<file path="src/rtl/eth_port_tx_if.sv">
`default_nettype none
// +--------------------------------------------------------------------+
// | eth_port_tx_if : host stream + switch port bundle for eth_port_tx   |
// | Rev 1.0                                                             |
// +--------------------------------------------------------------------+
interface eth_port_tx_if;
  logic [31:0] host_data;
  logic        host_valid;
  logic        host_last;
  logic        host_ready;
  logic [31:0] tx_data;
  logic        tx_sop;
  logic        tx_eop;
  logic        tx_stall;
  logic [15:0] tx_pkt_cnt;
  logic        err_runt;
  logic        err_oversize;

  modport master (
    output host_data, host_valid, host_last, tx_stall,
    input  host_ready, tx_data, tx_sop, tx_eop, tx_pkt_cnt, err_runt, err_oversize
  );

  modport slave (
    input  host_data, host_valid, host_last, tx_stall,
    output host_ready, tx_data, tx_sop, tx_eop, tx_pkt_cnt, err_runt, err_oversize
  );
endinterface
`default_nettype wire

</file>
<file path="src/rtl/eth_port_tx.sv">
`default_nettype none
// +--------------------------------------------------------------------+
// | eth_port_tx : store-and-forward packet transmitter for one switch  |
// | ingress port. Rev 1.0                                              |
// +--------------------------------------------------------------------+
module eth_port_tx #(
  parameter int FIFO_DEPTH    = 64,
  parameter int MAX_PKT_WORDS = 32,
  parameter int IPG_CYCLES    = 1
) (
  input  logic         clk,
  input  logic         reset,
  eth_port_tx_if.slave bus
);
  localparam int AW = $clog2(FIFO_DEPTH);
  localparam int PW = $clog2(MAX_PKT_WORDS) + 1;
  localparam logic [AW:0]   c_depth   = (AW+1)'(FIFO_DEPTH);
  localparam logic [AW:0]   c_ptr_one = (AW+1)'(1);
  localparam logic [PW-1:0] c_pos_cap = PW'(MAX_PKT_WORDS - 1);
  localparam logic [PW-1:0] c_pos_one = PW'(1);
  localparam logic [3:0]    c_ipg     = 4'(IPG_CYCLES);

  typedef enum logic [1:0] {S_IDLE = 2'd0, S_SEND = 2'd1, S_GAP = 2'd2} state_t;

  logic [32:0]   r_mem [FIFO_DEPTH];
  logic [AW:0]   r_wr_spec, r_wr_commit, r_rd, r_pkt_avail;
  logic [PW-1:0] r_pos;
  logic          r_drop, r_commit_pend, r_host_ready, r_err_runt, r_err_ovf;
  state_t        r_state, w_state_nxt;
  logic [3:0]    r_gap, w_gap_nxt;
  logic [31:0]   r_tx_data, w_tx_data_nxt;
  logic          r_tx_sop, r_tx_eop, w_sop_nxt, w_eop_nxt, w_pop, w_launch;
  logic [15:0]   r_pkt_cnt;

  logic          w_acc, w_runt, w_wr, w_cap, w_close, w_ovf, w_drop_nxt;
  logic [AW:0]   w_wr_spec_nxt, w_rd_nxt;
  logic [32:0]   w_rd_word;

  assign w_acc         = bus.host_valid & r_host_ready;
  assign w_runt        = w_acc & ~r_drop & (r_pos == '0) & bus.host_last;
  assign w_wr          = w_acc & ~r_drop & ~w_runt;
  assign w_cap         = (r_pos == c_pos_cap);
  assign w_close       = w_wr & (bus.host_last | w_cap);
  assign w_ovf         = w_wr & w_cap & ~bus.host_last;
  assign w_drop_nxt    = r_drop ? ~(w_acc & bus.host_last) : w_ovf;
  assign w_wr_spec_nxt = w_runt ? r_wr_commit : (w_wr ? r_wr_spec + c_ptr_one : r_wr_spec);
  assign w_rd_nxt      = w_pop ? r_rd + c_ptr_one : r_rd;
  assign w_rd_word     = r_mem[r_rd[AW-1:0]];

  // A word reaching the length cap is stored as the packet's last word.
  always_ff @(posedge clk) begin
    if (w_wr) r_mem[r_wr_spec[AW-1:0]] <= {bus.host_last | w_cap, bus.host_data};
  end

  always_ff @(posedge clk or negedge reset) begin
    if (!reset) begin
      r_wr_spec     <= '0;
      r_wr_commit   <= '0;
      r_rd          <= '0;
      r_pkt_avail   <= '0;
      r_pos         <= '0;
      r_drop        <= 1'b0;
      r_commit_pend <= 1'b0;
      r_host_ready  <= 1'b0;
      r_err_runt    <= 1'b0;
      r_err_ovf     <= 1'b0;
    end else begin
      r_wr_spec     <= w_wr_spec_nxt;
      r_rd          <= w_rd_nxt;
      r_drop        <= w_drop_nxt;
      r_commit_pend <= w_close;
      r_err_runt    <= w_runt;
      r_err_ovf     <= w_ovf;
      r_host_ready  <= ((w_wr_spec_nxt - w_rd_nxt) != c_depth) | w_drop_nxt;
      if (w_close) begin
        r_wr_commit <= r_wr_spec + c_ptr_one;
        r_pos       <= '0;
      end else if (w_wr) begin
        r_pos <= r_pos + c_pos_one;
      end
      // Commit is seen by the reader one cycle after the closing word.
      case ({r_commit_pend, w_launch})
        2'b10:   r_pkt_avail <= r_pkt_avail + c_ptr_one;
        2'b01:   r_pkt_avail <= r_pkt_avail - c_ptr_one;
        default: r_pkt_avail <= r_pkt_avail;
      endcase
    end
  end

  always_comb begin
    w_state_nxt   = r_state;
    w_gap_nxt     = r_gap;
    w_pop         = 1'b0;
    w_launch      = 1'b0;
    w_tx_data_nxt = '0;
    w_sop_nxt     = 1'b0;
    w_eop_nxt     = 1'b0;
    case (r_state)
      S_IDLE: begin
        if ((r_pkt_avail != '0) && !bus.tx_stall) begin
          w_launch      = 1'b1;
          w_pop         = 1'b1;
          w_sop_nxt     = 1'b1;
          w_tx_data_nxt = w_rd_word[31:0];
          w_eop_nxt     = w_rd_word[32];
          w_state_nxt   = w_rd_word[32] ? S_GAP : S_SEND;
          w_gap_nxt     = c_ipg;
        end
      end
      S_SEND: begin
        w_pop         = 1'b1;
        w_tx_data_nxt = w_rd_word[31:0];
        w_eop_nxt     = w_rd_word[32];
        if (w_rd_word[32]) begin
          w_state_nxt = S_GAP;
          w_gap_nxt   = c_ipg;
        end
      end
      S_GAP: begin
        if (r_gap == '0) w_state_nxt = S_IDLE;
        else             w_gap_nxt   = r_gap - 4'd1;
      end
      default: w_state_nxt = S_IDLE;
    endcase
  end

  always_ff @(posedge clk or negedge reset) begin
    if (!reset) begin
      r_state   <= S_IDLE;
      r_gap     <= '0;
      r_tx_data <= '0;
      r_tx_sop  <= 1'b0;
      r_tx_eop  <= 1'b0;
      r_pkt_cnt <= '0;
    end else begin
      r_state   <= w_state_nxt;
      r_gap     <= w_gap_nxt;
      r_tx_data <= w_tx_data_nxt;
      r_tx_sop  <= w_sop_nxt;
      r_tx_eop  <= w_eop_nxt;
      r_pkt_cnt <= r_pkt_cnt + 16'(w_eop_nxt);
    end
  end

  assign bus.host_ready   = r_host_ready;
  assign bus.tx_data      = r_tx_data;
  assign bus.tx_sop       = r_tx_sop;
  assign bus.tx_eop       = r_tx_eop;
  assign bus.tx_pkt_cnt   = r_pkt_cnt;
  assign bus.err_runt     = r_err_runt;
  assign bus.err_oversize = r_err_ovf;
endmodule
`default_nettype wire
</file>
<file path="src/flat_wrapper.sv">
// flat-port wrapper written by rule: the top's interface ports become plain ports
module eth_port_tx_flat 
#(
  parameter int FIFO_DEPTH    = 64,
  parameter int MAX_PKT_WORDS = 32,
  parameter int IPG_CYCLES    = 1
)
  (clk, reset, bus_host_data, bus_host_valid, bus_host_last, bus_tx_stall, bus_host_ready, bus_tx_data, bus_tx_sop, bus_tx_eop, bus_tx_pkt_cnt, bus_err_runt, bus_err_oversize);
  eth_port_tx_if bus_i ();
  input  logic clk;
  input  logic reset;
  input wire logic [$bits(bus_i.host_data)-1:0] bus_host_data;
  input wire logic [$bits(bus_i.host_valid)-1:0] bus_host_valid;
  input wire logic [$bits(bus_i.host_last)-1:0] bus_host_last;
  input wire logic [$bits(bus_i.tx_stall)-1:0] bus_tx_stall;
  output wire logic [$bits(bus_i.host_ready)-1:0] bus_host_ready;
  output wire logic [$bits(bus_i.tx_data)-1:0] bus_tx_data;
  output wire logic [$bits(bus_i.tx_sop)-1:0] bus_tx_sop;
  output wire logic [$bits(bus_i.tx_eop)-1:0] bus_tx_eop;
  output wire logic [$bits(bus_i.tx_pkt_cnt)-1:0] bus_tx_pkt_cnt;
  output wire logic [$bits(bus_i.err_runt)-1:0] bus_err_runt;
  output wire logic [$bits(bus_i.err_oversize)-1:0] bus_err_oversize;
  assign bus_i.host_data = bus_host_data;
  assign bus_i.host_valid = bus_host_valid;
  assign bus_i.host_last = bus_host_last;
  assign bus_i.tx_stall = bus_tx_stall;
  assign bus_host_ready = bus_i.host_ready;
  assign bus_tx_data = bus_i.tx_data;
  assign bus_tx_sop = bus_i.tx_sop;
  assign bus_tx_eop = bus_i.tx_eop;
  assign bus_tx_pkt_cnt = bus_i.tx_pkt_cnt;
  assign bus_err_runt = bus_i.err_runt;
  assign bus_err_oversize = bus_i.err_oversize;
  eth_port_tx #(.FIFO_DEPTH(FIFO_DEPTH), .MAX_PKT_WORDS(MAX_PKT_WORDS), .IPG_CYCLES(IPG_CYCLES)) u_core (.clk(clk), .reset(reset), .bus(bus_i));
endmodule
</file>
<file path="config.mk">
export PLATFORM = asap7
export DESIGN_NAME = eth_port_tx_flat
export DESIGN_NICKNAME = d
export VERILOG_FILES = /design/src/rtl/eth_port_tx_if.sv /design/src/rtl/eth_port_tx.sv /design/src/flat_wrapper.sv
export SDC_FILE = /design/constraint.sdc
export NUM_CORES = 2
export LEC_CHECK = 0
export ABC_AREA = 1
export BUFFER_PORTS_ARGS = -buffer_cell BUFx2_ASAP7_75t_R
export CORE_UTILIZATION = 53
export CORNER = TC
export CTS_BUF_LIST = BUFx16f_ASAP7_75t_R
export CTS_CLUSTER_DIAMETER = 15
export DETAILED_ROUTE_END_ITERATION = 16
export GPL_TIMING_DRIVEN = 0
export PLACE_DENSITY = 0.71
export SYNTH_ARGS = -nofsm -noshare
export SYNTH_HDL_FRONTEND = slang
export SYNTH_SLANG_ARGS = --single-unit
</file>
<file path="constraint.sdc">
# times in ps, capacitances in fF
create_clock -name clk -period 760 [get_ports clk]
set_clock_uncertainty 5 [all_clocks]
set_input_delay 38 -clock clk [delete_from_list [all_inputs] [get_ports clk]]
set_output_delay 38 -clock clk [all_outputs]
set_load 2 [all_outputs]
</file>
**Yosys cells after proc, flatten, opt, wreduce, memory -nomap -nowiden**

Memories as Yosys holds them, arrays and structs flattened.
Index checks and enable logic that the tools add are counted.

- Add/sub/neg operators: 8
- Eq/ne operators: 10
- Mux-type cells: 25
- Bitwise gates (word level): 15
- Reduce and logical (&&, ||, !) cells: 11

Operator list:

| operator | count |
|---|---|
| $pmux 32 s2 | 1 |
| $mux 32 | 1 |
| $add 7x1->7 const B | 3 |
| $mux 7 | 3 |
| $add 16x1->16 | 1 |
| $pmux 7 s2 | 1 |
| $mux 4 | 3 |
| $mux 6 | 2 |
| $pmux 4 s3 | 1 |
| $and 1x1->1 | 9 |
| $mux 2 | 4 |
| $ne 7x7->1 const B | 1 |
| $reduce_bool 7->1 | 1 |
| $sub 7x1->7 const B | 1 |
| $sub 7x7->7 | 1 |
| $add 6x1->6 const B | 1 |
| $eq 6x5->1 const B | 1 |
| $logic_not 6->1 | 1 |
| $mux 1 | 6 |
| $ne 2x1->1 const B | 3 |
| $pmux 2 s3 | 1 |
| $eq 2x1->1 const B | 2 |
| $eq 2x2->1 const B | 2 |
| $logic_not 4->1 | 1 |
| 12 further kinds | 18 |

- Bits in registers: 95
- Bits in writable memories: 2,112
- Logic and storage cells: 86
- Memories: 1

Memories:

| memory | depth | bits a word | read ports | clocked after Yosys merged registers in | wr ports | line | RTL |
|---|---|---|---|---|---|---|---|
| u_core.r_mem | 64 | 33 | 1 | 0 | 1 | eth_port_tx.sv:25 | `logic [32:0] r_mem [FIFO_DEPTH];` |

**Longest topological paths before layout**

- Depth in word-level cells: 11
- Gate-level depth with buffers: 17
- Gate-level depth less buffers: 15

**Worst setup path before layout**

Ideal clock, no wire load.

- Path kind: reg2reg
- Start: register u_core.r_pkt_avail[2]
- End: register u_core.r_pkt_avail[4]
- Library setup time: 18.9 ps
- Arrival time: 368.8 ps
- Path slack: 367.3 ps
- Stages on the path, launching flop included: 13
- Path buffers: 1
- Clock period less this slack: 392.7 ps
- Path through: DFFASRHQNx1 AND4x1 AOI21x1 AND3x1 BUFx2 FAx1 INVx1 OA21x2 INVx1 NAND2x1 FAx1 NAND2x1 OA21x2

- Longest elaborated chain between the ends: 6
- Elaborated cells on any way between the ends: 10

RTL lines:

| what | line | RTL |
|---|---|---|
| from (decl) | eth_port_tx.sv:26 | `logic [AW:0] r_wr_spec, r_wr_commit, r_rd, r_pkt_avail;` |
| from (signal assigned) | eth_port_tx.sv:83 | `2'b10: r_pkt_avail <= r_pkt_avail + c_ptr_one;` |
| from (signal assigned) | eth_port_tx.sv:84 | `2'b01: r_pkt_avail <= r_pkt_avail - c_ptr_one;` |
| from (signal assigned) | eth_port_tx.sv:85 | `default: r_pkt_avail <= r_pkt_avail;` |
| $reduce_bool 7->1 | eth_port_tx.sv:100 | `if ((r_pkt_avail != '0) && !bus.tx_stall) begin` |
| $logic_and 1x1->1 | eth_port_tx.sv:100 |  |
| $mux 1 | eth_port_tx.sv:100 |  |
| $mux 1 | eth_port_tx.sv:98 | `case (r_state)` |
| $eq 2x1->1 or $eq 2x2->1 (tied branches) | eth_port_tx.sv:82 | `case ({r_commit_pend, w_launch})` |
| $pmux 7 s2 or $reduce_bool 2->1 (tied branches) | n/a |  |

Several ways; a longest one is shown, not always the timed one.
A chain may end at the register's enable or synchronous reset.

**Worst setup path in the final report**

- Start: register u_core.r_rd[2]
- End: register u_core.r_tx_data[7] (netlist: u_core.bus.tx_data[7])

- Longest elaborated chain between the ends: 3

RTL lines:

| what | line | RTL |
|---|---|---|
| from (decl) | eth_port_tx.sv:26 |  |
| from (signal assigned) | eth_port_tx.sv:69 | `r_rd <= w_rd_nxt;` |
| $mem_v2 64x33 (*) | n/a |  |
| $mux 32 | eth_port_tx.sv:100 |  |
| $pmux 32 s2 (*) | eth_port_tx.sv:98 |  |
| net u_core.w_tx_data_nxt[7] | eth_port_tx.sv:31 | `logic [31:0] r_tx_data, w_tx_data_nxt;` |
| to (signal assigned) | eth_port_tx.sv:138 | `r_tx_data <= w_tx_data_nxt;` |
| to (decl) | eth_port_tx.sv:31 |  |

Mark *: on every way through the listed nets, which the timed path passes. The rest lies on a longest branch.

==> impl_results.md <==
- CTS H-tree lvls: 3
- CP max FO: 10
- Async S/R FF share, synth: 4.30%
- Via count: 114k
- WHS Path Cells: 3
- Buf/Inv on CP: 6
- Outcome: completed
- Synth unique cells: 46
- Cell taking the most area after synthesis: DFFHQNx1
- Starting Density: 53.2%
- Placer Congestion: 0.729
- Die W: 54.8 microns
- Critical-path top delay cell: BUFx2
- Syn. warnings: 1
- Leakage power: 1.41 uW
- Buffer depth of the longest clock path: 4
- Clk slew on worst S/H paths: 20 ps
- Mapped Area: 0.00148 sq mm
- Cell family with most CP delay: buffers and inverters
- Setup crit end kind: flip-flop
- Fillers: 14.3k
- Crit path from: u_core.r_rd[2]$_DFF_PN0_
- R2r setup slk: 164 ps
- CP max stage delay: 67 ps
- Vias in the first global route: 94.9k
- CTS Buf Count: 121
- Post-CTS Resized: 0
- Largest net degree at the start of global routing: 43
- Row count: 195
- Global route overflow: 0
- Core ar.: 0.00278 sq mm
- HPWL after DPL: 38,100 microns
- Ys flop type: DFFHQNx1
- First-pass GRT wire length: 68,700 microns
- Startpoint Class: flip-flop
- DRC errors left: 0
- Chip Height: 54.8 microns
- Setup crit end: u_core.bus.tx_data[7]$_DFF_PN0_
- Max-slew violations: 0
- CP Cell Sequence: INVx1 -> BUFx2 -> BUFx2 -> BUFx2 -> BUFx2 -> BUFx2 -> AOI22x1 -> OAI22x1 -> AO21x1 -> OA21x2
- Routed length on M3: 23,500 microns
- Post-route antenna net violation count: 0
- # clock sinks: 2,207
- #FFs+latches synth: 2,207
- Final wirelength: 51,500 microns
- Routed vias/inst: 9.23
- Maximum VDD drop: 4170 uV
- Max-Slew Margin vs Limit: 37.2%
- Post-Syn Instances: 11.3k
- Most used cell, CP: BUFx2
- Worst-skew pair later-pin latency: 129 ps
- Reg2reg path depth: 10
- Period minus WS final: 596 ps
- R2R Path End: u_core.bus.tx_data[7]$_DFF_PN0_
- 1st-pass router iterations: 6
- Max cap viols: 0
- Full die area: 0.00300 sq mm
- Worst hold path type: in -> reg
- Port Buffers: 57
- PwrDens: 11,300 mW/mm^2
- Register area share after synthesis: 44.1%
- Fraction of layout instances using a drive strength above 1: 32.6%
- Layout area overhead: 5.63%
- CTS tree: built
- Worst EP required: 849 ps
- Syn_area_per_cell: 0.131 sq um
- Setup ws final: 164 ps
- Slew @ Worst Pin: 201 ps
- CP arrival: 685 ps
- Worst path depth: 10
- Final Hold Viols: 0
- # IOs: 90
- CP Class: reg -> reg
- Wire length on M2: 15,900 microns
- Fmax: 1680 MHz
- Final layout net count: 11.7k
- Synth area leaders: DFFHQNx1 (42%), OA21x2 (14%), AO21x1 (13%)
- RR Startpoint: u_core.r_rd[2]$_DFF_PN0_
- Finish-stage setup viols: 0
- Wire per inst: 4.18 microns
- Root buf cell: BUFx16f
- Tcrit/Tclk final: 78.4%
- Setup_tns: 0 ps
- All-layer global routing usage: 19.6%
- M4 Wirelength: 9290 microns
- 1st-iter DRT viols: 2,554
- N_diodes: 0
- Reg area: 652 sq um
- Unrepaired setup endpoints after global routing: false
- DP Worst Slack: 207 ps
- Area of the multi-input gates: 732 sq um
- Post-synth top area share: 41.7%
==> flip-flops by register name, summed over array words and instances, names as in the netlist <==
signal	cells
u_core.r_mem	2112
u_core.bus.tx_data	32
u_core.bus.tx_pkt_cnt	16
u_core.r_pkt_avail	7
u_core.r_rd	7
u_core.r_wr_commit	7
u_core.r_wr_spec	7
u_core.r_pos	6
u_core.r_gap	4
u_core.r_state	2
u_core.bus.err_oversize	1
u_core.bus.err_runt	1
u_core.bus.host_ready	1
u_core.bus.tx_eop	1
u_core.bus.tx_sop	1
u_core.r_commit_pend	1
u_core.r_drop	1
==> cell usage after synthesis (72+ instances only) <==
master / instances
AO21x1: 2263
DFFHQNx1: 2112
OA21x2: 1967
NAND2x1: 1776
BUFx2: 1108
NOR2x1: 539
OAI21x1: 287
AND2x2: 206
AND3x1: 197
AOI21x1: 192
INVx1: 147
DFFASRHQNx1: 95
OR3x1: 72
==> cells by family after synthesis <==
family | after synthesis | synth area share [%]
compound gates | 4872 | 32.3
xor+xnor | 30 | 0.329
fa+ha+maj | 4 | 0.0503
buf+inv | 1314 | 6.29
flops | 2207 | 44.1
other cells | 1 | 0.00296
simple gates | 2839 | 16.9
==> worst min-delay path by stage <==
| stage | to | from |
|---|---|---|
| after global placement | u_core.r_gap[2]$_DFFE_PN0P_ | u_core.r_gap[2]$_DFFE_PN0P_ |
| after CTS | u_core.r_mem[60][20]$_DFFE_PP_ | bus_host_data[20] |
| after global routing | u_core.r_mem[60][20]$_DFFE_PP_ | bus_host_data[20] |
| after detailed placement | u_core.bus.tx_pkt_cnt[11]$_DFF_PN0_ | reset |
| after floorplan | u_core.bus.err_oversize$_DFF_PN0_ | reset |
| final | u_core.r_mem[60][13]$_DFFE_PP_ | bus_host_data[13] |
==> layout by cell type, fill, tap and decap left out, drive strengths merged, types with 72 or more instances in the layout <==
master / n
AO21: 2263
DFFHQN: 2112
OA21: 1967
NAND2: 1777
BUF: 1461
NOR2: 542
OAI21: 287
INV: 232
AND2: 209
AND3: 197
AOI21: 192
DFFASRHQN: 95
TIEHI: 95
OR3: 72
==> worst register-to-register path, stage by stage (launching register included) <==
cell and delay [ps]:
DFFASRHQNx1 61, INVx1 37, BUFx2 62, BUFx2 61, BUFx2 67, BUFx2 73
BUFx2 71, AOI22x1 41, OAI22x1 32, AO21x1 27, OA21x2 27
==> metrics by stage <==
step                hold WS, ps  util [%]  cells  power [uW]  instance area, sq um
finish                     12.5      56.2  12329       17600                  1560
detailed placement         47.0      54.1  12007       14900                  1500
global route               12.5      56.2  12329       17900                  1560
floorplan                  11.8         -  11361       13200                  1480
global placement           51.0      54.1  12005       14900                  1500
CTS                        1.11      56.2  12329       17400                  1560
==> metal layers <==
metal  track usage, %  share of wire [%]
M2               41.8                 31
M3               38.2                 46
M4               10.5                 18
M5               5.86                4.9
M6              0.591               0.56
M7                  0                  0
==> repair_timing <==
action,4_1_cts,5_1_grt
endpoints found under the hold margin,232,0
hold buffers,104,0
setup buffers,0,0
==> cell type report <==
class,count,area share (%)
Multi-Input combinational cell,7745,46.9
Sequential cell,2207,41.8
Buffer,1162,5.52
Clock buffer,136,2.80
Tap cell,587,1.10
Timing Repair Buffer,163,0.802
Inverter,152,0.435
Clock inverter,82,0.368
Tie cell,95,0.266
==> report_power, final <==
group          internal [uW]  total (uW)  switching [uW]  leakage [uW]
registers               5660        6520             861         0.476
logic                   4060        8560            4500         0.862
clock network           1260        2530            1270        0.0747
(Power assumes the default switching activity.)
